**src/rtl/percep_wght_seq.sv**
```systemverilog
// Weight-memory sequencer for the perceptron: LOAD fetches w0..w(ATTR-1) into a
// parallel vector, WRITEBACK stores an updated vector one word per cycle.
module percep_wght_seq #(
    parameter int unsigned ATTR          = 5,
    parameter int unsigned MEM_ADDR_WGHT = 3,
    parameter int unsigned FP_WIDTH      = 16
) (
    input  logic                       clk,
    input  logic                       rst,
    input  logic                       load_req,
    input  logic                       wb_req,
    input  logic [ATTR*FP_WIDTH-1:0]   wght_new,
    output logic [ATTR*FP_WIDTH-1:0]   wght_vec,
    output logic                       load_done,
    output logic                       wb_done,
    output logic                       busy,
    output logic                       mem_cs,
    output logic                       mem_we,
    output logic                       mem_oe,
    output logic [MEM_ADDR_WGHT-1:0]   mem_addr,
    output logic [FP_WIDTH-1:0]        mem_din,
    input  logic [FP_WIDTH-1:0]        mem_dout
);

    localparam int unsigned CNT_W = (ATTR > 1) ? $clog2(ATTR) : 1;
    localparam int unsigned VEC_W = ATTR * FP_WIDTH;
    localparam logic [CNT_W-1:0] CNT_LAST = CNT_W'(ATTR - 1);

    typedef enum logic [1:0] {
        ST_IDLE = 2'd0,
        ST_LOAD = 2'd1,
        ST_WB   = 2'd2
    } state_t;

    state_t            state_q, state_d;
    logic [CNT_W-1:0]  cnt_q, cnt_d;
    logic              load_pend_q, load_pend_d;
    logic [VEC_W-1:0]  shadow_q, shadow_d;
    logic [VEC_W-1:0]  wght_vec_q, wght_vec_d;
    logic              load_done_q, load_done_d;
    logic              wb_done_q, wb_done_d;
    logic [FP_WIDTH-1:0] shadow_word;

    assign wght_vec  = wght_vec_q;
    assign load_done = load_done_q;
    assign wb_done   = wb_done_q;
    assign busy      = (state_q != ST_IDLE);

    // Select the shadow word addressed by cnt for writeback data
    always_comb begin
        shadow_word = '0;
        for (int unsigned i = 0; i < ATTR; i++) begin
            if (cnt_q == CNT_W'(i)) begin
                shadow_word = shadow_q[i*FP_WIDTH +: FP_WIDTH];
            end
        end
    end

    // Memory port drive, decoded from state and word index
    always_comb begin
        mem_cs   = 1'b0;
        mem_we   = 1'b0;
        mem_oe   = 1'b0;
        mem_addr = '0;
        mem_din  = '0;
        case (state_q)
            ST_LOAD: begin
                mem_cs   = 1'b1;
                mem_oe   = 1'b1;
                mem_addr = MEM_ADDR_WGHT'(cnt_q);
            end
            ST_WB: begin
                mem_cs   = 1'b1;
                mem_we   = 1'b1;
                mem_addr = MEM_ADDR_WGHT'(cnt_q);
                mem_din  = shadow_word;
            end
            default: ;
        endcase
    end

    // Next-state, word index, pending-load slot and data capture
    always_comb begin
        state_d     = state_q;
        cnt_d       = cnt_q;
        load_pend_d = load_pend_q;
        shadow_d    = shadow_q;
        wght_vec_d  = wght_vec_q;
        load_done_d = 1'b0;
        wb_done_d   = 1'b0;
        case (state_q)
            ST_IDLE: begin
                if (wb_req) begin
                    // Writeback wins; a simultaneous load is replayed afterwards
                    shadow_d = wght_new;
                    cnt_d    = '0;
                    state_d  = ST_WB;
                    if (load_req) begin
                        load_pend_d = 1'b1;
                    end
                end else if (load_req || load_pend_q) begin
                    load_pend_d = 1'b0;
                    cnt_d       = '0;
                    state_d     = ST_LOAD;
                end
            end
            ST_LOAD: begin
                if (load_req) begin
                    load_pend_d = 1'b1;
                end
                for (int unsigned i = 0; i < ATTR; i++) begin
                    if (cnt_q == CNT_W'(i)) begin
                        wght_vec_d[i*FP_WIDTH +: FP_WIDTH] = mem_dout;
                    end
                end
                if (cnt_q == CNT_LAST) begin
                    cnt_d       = '0;
                    load_done_d = 1'b1;
                    state_d     = ST_IDLE;
                end else begin
                    cnt_d = cnt_q + CNT_W'(1);
                end
            end
            ST_WB: begin
                if (load_req) begin
                    load_pend_d = 1'b1;
                end
                if (cnt_q == CNT_LAST) begin
                    cnt_d     = '0;
                    wb_done_d = 1'b1;
                    state_d   = ST_IDLE;
                end else begin
                    cnt_d = cnt_q + CNT_W'(1);
                end
            end
            default: begin
                state_d = ST_IDLE;
                cnt_d   = '0;
            end
        endcase
    end

    // State and datapath registers with synchronous reset
    always_ff @(posedge clk) begin
        if (rst) begin
            state_q     <= ST_IDLE;
            cnt_q       <= '0;
            load_pend_q <= 1'b0;
            shadow_q    <= '0;
            wght_vec_q  <= '0;
            load_done_q <= 1'b0;
            wb_done_q   <= 1'b0;
        end else begin
            state_q     <= state_d;
            cnt_q       <= cnt_d;
            load_pend_q <= load_pend_d;
            shadow_q    <= shadow_d;
            wght_vec_q  <= wght_vec_d;
            load_done_q <= load_done_d;
            wb_done_q   <= wb_done_d;
        end
    end

endmodule

```
**config.mk**
```make
export PLATFORM = asap7
export DESIGN_NAME = percep_wght_seq
export DESIGN_NICKNAME = d
export VERILOG_FILES = /design/src/rtl/percep_wght_seq.sv
export SDC_FILE = /design/constraint.sdc
export NUM_CORES = 1
export LEC_CHECK = 0
export BUFFER_PORTS_ARGS = -buffer_cell BUFx2_ASAP7_75t_R
export CAP_MARGIN = 30
export CORE_MARGIN = 1.2
export CORE_UTILIZATION = 49
export CORNER = BC
export CTS_CLUSTER_SIZE = 24
export DETAILED_ROUTE_END_ITERATION = 10
export MAX_ROUTING_LAYER = M5
export PLACE_DENSITY = 0.79
export SKIP_LAST_GASP = 1
export SLEW_MARGIN = 5
export SYNTH_ARGS = -nofsm -noshare
export SYNTH_HDL_FRONTEND = slang
export SYNTH_SLANG_ARGS = --single-unit
```
**constraint.sdc**
```tcl
# times in ps, capacitances in fF
create_clock -name clk -period 170 [get_ports clk]
set_input_delay 25.5 -clock clk [delete_from_list [all_inputs] [get_ports clk]]
set_output_delay 25.5 -clock clk [all_outputs]
set_load 0.5 [all_outputs]
```
==> results.md, run 1 <==
* Area of the core at about 210 µm²
* Gpl congestion at around 0.62
* Number of H-tree branching levels at 4
* Maximum vdd drop at 8960 µV
* Share of layout cells above drive strength 1 at ~64%
* Reg clk slew, reported paths at between 10 and 15 ps
* # DRC at 0
* Final HPWL DP at ~1.8 mm
* Unrepaired setup endpoints after global routing: true
* Final instance area at 159 µm²
* CTS Buf Count at 17
* Number of distinct library cells after synthesis at 24
* Final slew viol count at 0
* Register area share after synthesis at between 40 and 50%
* Synthesized cell area at 106 µm²
* Die height at 17.1 µm
* Post-synthesis async set-or-reset flop share at 0%
* Final min period at about 250 ps
* Slew margin rel. at ~77%
* Yosys warns at 1
* Insertion delay to the later sink of the worst-skew pair at 63 ps
* Area growth, synth to finish at 49.9%
* FMAX at between 4000 and 5000 MHz
* Crit Path Class: reg -> out
* Mean area per synthesized cell at 0.135 µm²
* Total power at ~4200 µW
* Routed WL at 3.33 mm
* IO Port Bufs at between 200 and 250
* Mapped Cells at 786
* Drt first-iter violations at 263
* Seq cells post-synth at roughly 170
* First-pass GRT wire length at 4.34 mm
* R2R cell count at 6
* Max Cap Viol at 0
* CP endpoint kind: output pin
* Synth Flop Type: DFFHQNx1
* Final Cycle Share at 147%
* Worst hold stages at 4
* Min-delay worst type: in -> reg
* Syn_nets at ~900
* Setup violators final at ~180
* GRT Overall Usage at roughly 15%
* FP Rows at 53
* Pleak at roughly 0.11 µW
* Vias at around 9900
* Antenna Cells at 0
* Largest net degree at the start of global routing at 49
* Max clock buf depth at 2
* GR Overflow Total at 0
* Final #Nets at 1350
* Final worst setup slack at -79.9 ps
* Worst Tran Pin Value at 72.8 ps
* Initial Util at 50.5%
* Status: finished with violations
* Area of the die at between 200 and 300 µm²
* Startpoint Class: flop
* DP Worst Slack at -19.0 ps
* Final ANT Viol Nets at 0
* Worst Path Required at approximately 140 ps
* First drt pass iteration count at 4
* PD cells at about 27000 nW/µm²
* I/O pin count at a little over 200
* Placed inst area at ~120 µm²
* CP Data Arrival Time at 224 ps
* Root Driver: BUFx4
* Total negative setup slack at -4786 ps
* CTS Sinks at roughly 170
* Die width at between 15 and 20 µm
* Setup Skew at about 3.6 ps
* Critical path peak fanout at 6
* Via density at between 7 and 8
* Post-layout util at roughly 76%
* CTS tree: built
* Final hold viol count at 0
* WL/cell at between 2 and 2.5 µm
* # fillers at roughly 840
* Failing checks: setup timing
* Vias in the first global route at between 8000 and 9000
layout make-up:
class                   count  area [µm²]  area share, %
clock buffers              20        4.48           2.82
clock inverters            11        1.60           1.01
inverters                 106        4.75           3.00
multi-input cells         448        51.2           32.3
flip-flops and latches    168        49.0           30.9
well taps                 106        3.09           1.95
repair buffers            509        44.4           28.0
kinds of logic after synthesis:
group / share of synthesized area, %
AND/OR/NAND/NOR: 18.7
AO/OA/AOI/OAI: 24.4
buffers and inverters: 10.4
flip-flops: 46.3
XOR/XNOR: 0.152
cell usage in the layout (no fill, tap or decap), types with 3 or more instances in the layout:
| cell | count |
|---|---|
| DFFHQNx1 | 166 |
| AND2x4 | 6 |
| OA211x2 | 163 |
| BUFx4 | 3 |
| OR2x6 | 6 |
| BUFx3 | 35 |
| INVx3 | 6 |
| BUFx12f | 16 |
| AND2x2 | 3 |
| BUFx4f | 8 |
| AND3x1 | 7 |
| OAI22x1 | 17 |
| BUFx10 | 16 |
| INVx6 | 3 |
| NAND2x2 | 68 |
| BUFx2 | 402 |
| BUFx6f | 46 |
| OR4x2 | 4 |
| AO21x1 | 4 |
| INVx1 | 101 |
| AO32x1 | 33 |
| NAND2x1 | 130 |
what timing repair did:
action	CTS	global route
setup buffers	11	10
gates resized for setup	66	139
pin swaps	19	45
endpoints found under the hold margin	162	0
endpoints found under the setup margin	87	187
gates cloned	15	24
hold buffers	198	0
flip-flops by register name (all words and copies together) (netlist names):
signal and flops:
load_done 1, wb_done 1, wght_vec 80, cnt_q 3, shadow_q 80, state_q 2
load_pend_q 1
path summary, 6_finish.rpt:
check,from,slack (ps),to
min,wght_new[55],5,shadow_q[55]$_SDFFE_PP0P_
max,cnt_q[0]$_SDFFE_PP0P_,-80,mem_din[14]
min reg2reg,wght_vec[49]$_SDFFE_PP0P_,57,wght_vec[49]$_SDFFE_PP0P_
max reg2reg,cnt_q[0]$_SDFFE_PP0P_,-29,wght_vec[29]$_SDFFE_PP0P_
cells in the mapped netlist (4+ instances only):
| master | instances | share of area (%) |
|---|---|---|
| OA211x2 | 163 | 18 |
| OAI22x1 | 17 | 2.3 |
| AND3x1 | 7 | 0.58 |
| INVx1 | 105 | 4.3 |
| DFFHQNx1 | 168 | 46 |
| BUFx2 | 43 | 3.0 |
| BUFx3 | 15 | 1.2 |
| BUFx6f | 6 | 0.83 |
| AO21x1 | 4 | 0.33 |
| AND2x2 | 8 | 0.66 |
| NAND2x1 | 196 | 16 |
| AO32x1 | 33 | 3.6 |
through the flow:
step / hold slack [ps] / instances
6_report: 5.04 / 1368
4_1_cts: 3.53 / 1337
2_1_floorplan: 36.6 / 786
3_3_place_gp: 47.9 / 1082
3_5_place_dp: 48.0 / 1082
5_1_grt: 2.67 / 1368
where the power goes:
group	leakage (µW)	internal, µW	switching [µW]
Clock	0.00532	804	659
Sequential	0.0275	1650	123
Combinational	0.0810	576	423
Total	0.114	3030	1210
layer usage:
layer  track usage, %  wire, µm  vias up
M7                  -         0        -
M6                  -         0        0
M5               4.20       194        0
M4               3.24       351      207
M3               22.4      1640      832
M2               27.2      1140     5202
M1                  -         -     3609
worst max-delay path: stages (launching register included):
cell	delay, ps
DFFHQNx2	57
NAND2x2	15
OR2x6	20
BUFx4f	18
OAI22x1	11
AO32x1	24
BUFx2	14
Note: power is estimated with default switching activity, not from simulation.
==> run 2, diff against run 1 <==
CORE_ASPECT_RATIO = 0.5   (was default)
==> run 2 against run 1 <==
Against the previous run:
- the run still ends with setup timing unresolved
- utilization increased by 0.81 points
- non-clock buffer count up 16
- maximum frequency is 2.1% lower
- die area is 1.5% higher
- largest cell class unchanged
- via count increased by 2.9%
- largest power group unchanged
- cell area is 0.29% lower
- global-route usage grew 1.3 points
- total power is 2.2% higher
- sequential power is essentially flat
- combinational power about the same
- wire length is 6.5% higher
==> results.md, run 2 (same netlist as run 1, synthesis figures left out) <==
* Share of layout cells above drive strength 1 at 62.4% (-1.2 points)
* Final worst setup slack at -85.2 ps (-5.28 ps)
* CTS Sinks at 168 (unchanged)
* Slew margin rel. at 81.4% (+4.1 points)
* Crit-path cells: BUFx6f > NAND2x2 > OR2x6 > BUFx12f > OAI22x1 > AO32x1 > BUFx2
* CTS tree: built
* Routed WL at 3.55 mm (+6.5%)
* Total area of sequential cells at 49.0 µm² (about the same)
* Max Cap Viol at 0 (unchanged)
* Crit path from: cnt_q[1]$_SDFFE_PP0P_
* Placed inst area at 123 µm² (-0.17%)
* FMAX at 3920 MHz (-2.1%)
* PD cells at 27400 nW/µm² (+2.4%)
* Crit Path Class: reg -> out
* Worst Tran Pin Value at 59.5 ps (-13.3 ps)
* Die width at 23.2 µm (+36%)
* Antenna Cells at 0 (unchanged)
* Multi-input gate area at 49.4 µm² (-3.5%)
* Die height at 12.8 µm (-25%)
* Gpl congestion at 0.662 (+6.4%)
* Final HPWL DP at 1.92 mm (+5.0%)
* Status: finished with violations
* Final #Nets at 1362 (+0.89%)
* Number of H-tree branching levels at 4 (unchanged)
* Worst Path Required at 145 ps (about the same)
* Pleak at 0.115 µW (+0.77%)
* Root Driver: BUFx4
* DP Worst Slack at -19.0 ps (+0.0591 ps)
* Maximum vdd drop at 12800 µV (+43%)
* Largest net degree at the start of global routing at 44 (-10%)
* Final hold viol count at 0 (unchanged)
* Vias at 10100 (+2.9%)
* Final min period at 255 ps (+5.28 ps)
* Area of the die at 296 µm² (+1.5%)
* # DRC at 0 (unchanged)
* # fillers at 798 (-4.8%)
* Routed M2 length at 1.20 mm (+4.9%)
* Drt first-iter violations at 211 (-20%)
* M3 wire length at 1.71 mm (+4.1%)
* CP endpoint kind: output pin
* Worst hold path startpoint: wght_new[24]
* Area growth, synth to finish at 49.5%
* Critical Path Slowest Stage Cell: DFFHQNx1
* I/O pin count at 205 (unchanged)
* Final instance area at 158 µm² (-0.29%)
* GR Overflow Total at 0 (unchanged)
* CP Data Arrival Time at 230 ps (+5 ps)
* Final slew viol count at 0 (unchanged)
* Unrepaired setup endpoints after global routing: true
* Final Cycle Share at 150% (+3.1 points)
* Setup violators final at 188 (+2.7%)
* Max clock buf depth at 2 (unchanged)
* IO Port Bufs at 204 (unchanged)
* Insertion delay to the later sink of the worst-skew pair at 65 ps (+2 ps)
* FP Rows at 37 (-30%)
* First drt pass iteration count at 5 (+1)
* WL/cell at 2.63 µm (+8.0%)
* Reg clk slew, reported paths at 14 ps (about the same)
* Startpoint Class: flop
* Failing checks: setup timing
* Min-delay worst type: in -> reg
* Reg-to-Reg Start: state_q[1]$_SDFFE_PP0P_
* Via density at 7.52 (+4.4%)
* Critical path peak fanout at 7 (+1)
* CTS Buf Count at 17 (unchanged)
* Initial Util at 51.2% (+0.68 points)
* Commonest non-fill, non-tap cell in the layout: BUFx2
* CP peak stage delay at 42 ps (-15 ps)
* Area of the core at 207 µm² (-1.3%)
* Most frequent cells in the layout: BUFx2 (407), DFFHQNx1 (167), OA211x2 (163)
* Vias in the first global route at 9022 (+4.7%)
* GRT Overall Usage at 16.4% (+1.3 points)
* Setup Skew at 5.30 ps (+1.68 ps)
* M4 wire length at 420 µm (+20%)
* Final ANT Viol Nets at 0 (unchanged)
* First-pass GRT wire length at 4.76 mm (+9.6%)
## run 2: per-stage QoR
step           hold slack [ps]  TNS [ps]  cells  utilization [%]  power [µW]
2_1_floorplan             36.6     -26.4    786                -        2260
3_3_place_gp              47.9      -459   1053             59.7        2430
3_5_place_dp              48.0      -610   1053             59.7        2430
4_1_cts                   1.71     -1910   1304             71.5        4080
5_1_grt                -0.0106     -6790   1349             76.5        4410
6_report                  3.61     -6052   1349             76.5        4330
## run 2: repair_timing
| item | 4_1_cts | 5_1_grt |
|---|---|---|
| resized for setup | 53 | 130 |
| hold buffers | 194 | 6 |
| cloned | 13 | 18 |
| setup buffers | 12 | 25 |
| pin swaps | 15 | 60 |
| hold endpoints to repair | 163 | 6 |
| endpoints found under the setup margin | 84 | 186 |
## run 2: area by class of cell
type                    count  share of cell area [%]
repair buffers            525                    29.5
inverters                 106                    3.05
flip-flops and latches    168                    31.0
well taps                  74                    1.36
multi-input cells         444                    31.3
clock buffers              26                    3.44
clock inverters             6                   0.341
## run 2: final timing paths
check,cells after the start,slack [ps],endpoint
worst max-delay path,7,-85,mem_din[10]
worst min-delay path,4,4,shadow_q[24]$_SDFFE_PP0P_
worst max register to register,12,-54,state_q[0]$_SDFFE_PP0P_
worst min register to register,2,57,wght_vec[47]$_SDFFE_PP0P_
## run 2: routing by layer
layer  track usage (%)  vias up  share of wire [%]
M6                   -        0                  0
M2                26.1     5339                 34
M3                25.8      964                 48
M7                   -        -                  0
M5                5.62        0                6.1
M1                   -     3630                  -
M4                4.26      205                 12
## run 2: where the power goes
part | total [µW] | internal [µW] | switching [µW]
Combinational | 1020 | 593 | 427
Clock | 1540 | 922 | 615
Sequential | 1770 | 1650 | 119
Total | 4330 | 3170 | 1160
## run 2: worst max-delay path, delay by kind of cell, from the launching register on
kind            cells  cell delay, ps
simple gates        2              35
compound gates      2              32
flops               1              42
buf+inv             3              51
==> run 3, diff against run 2 <==
SETUP_SLACK_MARGIN = 2.0   (was default)
==> run 3 against run 2 <==
Against the previous run:
- critical path depth unchanged
- wire length down 9.8%
- flip-flop and latch count unchanged
- global-route usage down 1.2 points
- the flow still finishes with violations (setup timing)
- combinational power down 5%
==> results.md, run 3 (same netlist as run 1, synthesis figures left out) <==
* Worst Tran Pin Value at 97.6 ps (+38.0 ps)
* Drt first-iter violations at 264 (+25%)
* Most frequent cells in the layout: BUFx2 (388), DFFHQNx1 (166), OA211x2 (163)
* Post-Layout Cell Count at 1330 (-1.4%)
* CP dominant cell by count: BUFx6f
* GRT Overall Usage at 15.3% (-1.2 points)
* Final Cycle Share at 146% (-4.2 points)
* Setup violators final at 182 (-3.2%)
* Setup Skew at 3.39 ps (-1.91 ps)
* Initial Util at 51.2% (unchanged)
* Post-layout util at 74.9% (-1.6 points)
* First drt pass iteration count at 4 (-1)
* CP endpoint kind: output pin
* Crit Path Class: reg -> out
* Final slew viol count at 0 (unchanged)
* I/O pin count at 205 (unchanged)
* Failing checks: setup timing
* Area growth, synth to finish at 46.3%
* Critical path peak fanout at 8 (+1)
* Maximum vdd drop at 17500 µV (+37%)
* GR Overflow Total at 0 (unchanged)
* Inst Count DP at 1048 (-0.47%)
* CTS Buf Count at 17 (unchanged)
* Largest net degree at the start of global routing at 61 (+39%)
* Die width at 23.2 µm (unchanged)
* Final hold viol count at 0 (unchanged)
* CP peak stage delay at 50 ps (+8 ps)
* Insertion delay to the later sink of the worst-skew pair at 63 ps (-2 ps)
* Vias in the first global route at 8722 (-3.3%)
* Critical Path Slowest Stage Cell: DFFHQNx2
* CTS tree: built
* Final ANT Viol Nets at 0 (unchanged)
* Placed inst area at 123 µm² (-0.26%)
* Min-delay worst type: in -> reg
* Reg clk slew, reported paths at 14 ps (about the same)
* # DRC at 0 (unchanged)
* Final worst setup slack at -78.1 ps (+7.08 ps)
* Final min period at 248 ps (-7.08 ps)
* IO Port Bufs at 204 (unchanged)
* Total power at 4210 µW (-2.8%)
* Crit-path cells: BUFx6f > NOR2x2 > NAND2x2 > BUFx6f > OAI22x1 > AO32x1 > BUFx3
* Routed WL at 3.20 mm (-9.8%)
* Status: finished with violations
* CP Data Arrival Time at 223 ps (-7 ps)
* FMAX at 4030 MHz (+2.9%)
* CP bufs+invs at 3 (unchanged)
* Max clock buf depth at 2 (unchanged)
* Final #Nets at 1344 (-1.3%)
* Max Cap Viol at 0 (unchanged)
* Worst Path Required at 145 ps (about the same)
* PD cells at 27200 nW/µm² (-0.72%)
* Commonest non-fill, non-tap cell in the layout: BUFx2
* Vias at 9602 (-5.3%)
* Slew margin rel. at 69.5% (-12 points)
* Pleak at 0.111 µW (-3.5%)
* Startpoint Class: flop
* Final HPWL DP at 1.92 mm (-0.21%)
* CP delay by family, top: flip-flops
* Number of H-tree branching levels at 4 (unchanged)
* Unrepaired setup endpoints after global routing: true
* Via density at 7.22 (-3.9%)
* FP Rows at 37 (unchanged)
* Final instance area at 155 µm² (-2.1%)
* Gpl congestion at 0.618 (-6.6%)
* Antenna Cells at 0 (unchanged)
* Die height at 12.8 µm (unchanged)
* Root Driver: BUFx4
* First-pass GRT wire length at 4.45 mm (-6.5%)
* Area of the die at 296 µm² (unchanged)
* CTS Sinks at 168 (unchanged)
* Area of the core at 207 µm² (unchanged)
* WL/cell at 2.40 µm (-8.6%)
* Share of layout cells above drive strength 1 at 61.8% (-0.65 points)
-- run 3: cell count changes in the layout (fill, tap and decap cells not counted), moves of 6 or more --
cell and change:
BUFx3 +10, BUFx6f -6, BUFx2 -19, BUFx12f -7
-- run 3: metal layers --
layer | up-vias | routed length [µm] | global-route usage [%]
M6 | 0 | 0 | -
M1 | 3596 | - | -
M5 | 0 | 162 | 4.55
M3 | 790 | 1610 | 24.0
M2 | 5047 | 1060 | 25.0
M7 | - | 0 | -
M4 | 169 | 357 | 3.75
-- run 3: timing repair --
item | in CTS | in global routing
cloned | 14 | 18
hold buffers | 194 | 0
endpoints found under the setup margin | 96 | 178
pin swaps | 33 | 57
setup buffers | 14 | 16
resized for setup | 45 | 114
hold endpoints to repair | 161 | 0
-- run 3: path summary, 6_finish.rpt --
check / start / endpoint / slack, ps / cells after the start
setup reg to reg: state_q[1]$_SDFFE_PP0P_ / wght_vec[61]$_SDFFE_PP0P_ / -31 / 8
hold reg to reg: load_pend_q$_SDFFE_PP0P_ / load_pend_q$_SDFFE_PP0P_ / 57 / 2
hold / removal: wght_new[44] / shadow_q[44]$_SDFFE_PP0P_ / 4 / 4
setup / recovery: cnt_q[0]$_SDFFE_PP0P_ / mem_din[8] / -78 / 7
-- run 3: worst register-to-register path: stages (launching register included) --
cell	delay (ps)
DFFHQNx2	42
BUFx3	16
BUFx6f	13
BUFx3	13
NAND2x1	11
OR4x2	43
BUFx6f	21
NAND2x1	14
OA211x2	20
-- run 3: final cells by class --
class | count | area [µm²]
multi-input combinational | 447 | 49.6
clock buffer | 24 | 5.06
fill | 849 | 51.9
tap | 74 | 2.16
inverter | 106 | 4.75
timing repair buffer | 504 | 43.5
clock inverter | 7 | 0.612
sequential | 168 | 49.0
-- run 3: report_power, final --
part | leakage, µW | switching, µW | internal, µW
combinational | 0.0779 | 404 | 565
sequential | 0.0275 | 114 | 1650
clock | 0.00529 | 611 | 859
total | 0.111 | 1130 | 3080
-- run 3: through the flow --
step	setup TNS, ps	worst slack (ps)	hold WS (ps)
2_1_floorplan	-26.4	-2.81	36.6
3_3_place_gp	-535	-11.0	47.9
3_5_place_dp	-638	-14.7	48.0
4_1_cts	-2471	-73.7	3.10
5_1_grt	-4550	-83.8	-0.571
6_report	-3919	-78.1	4.01
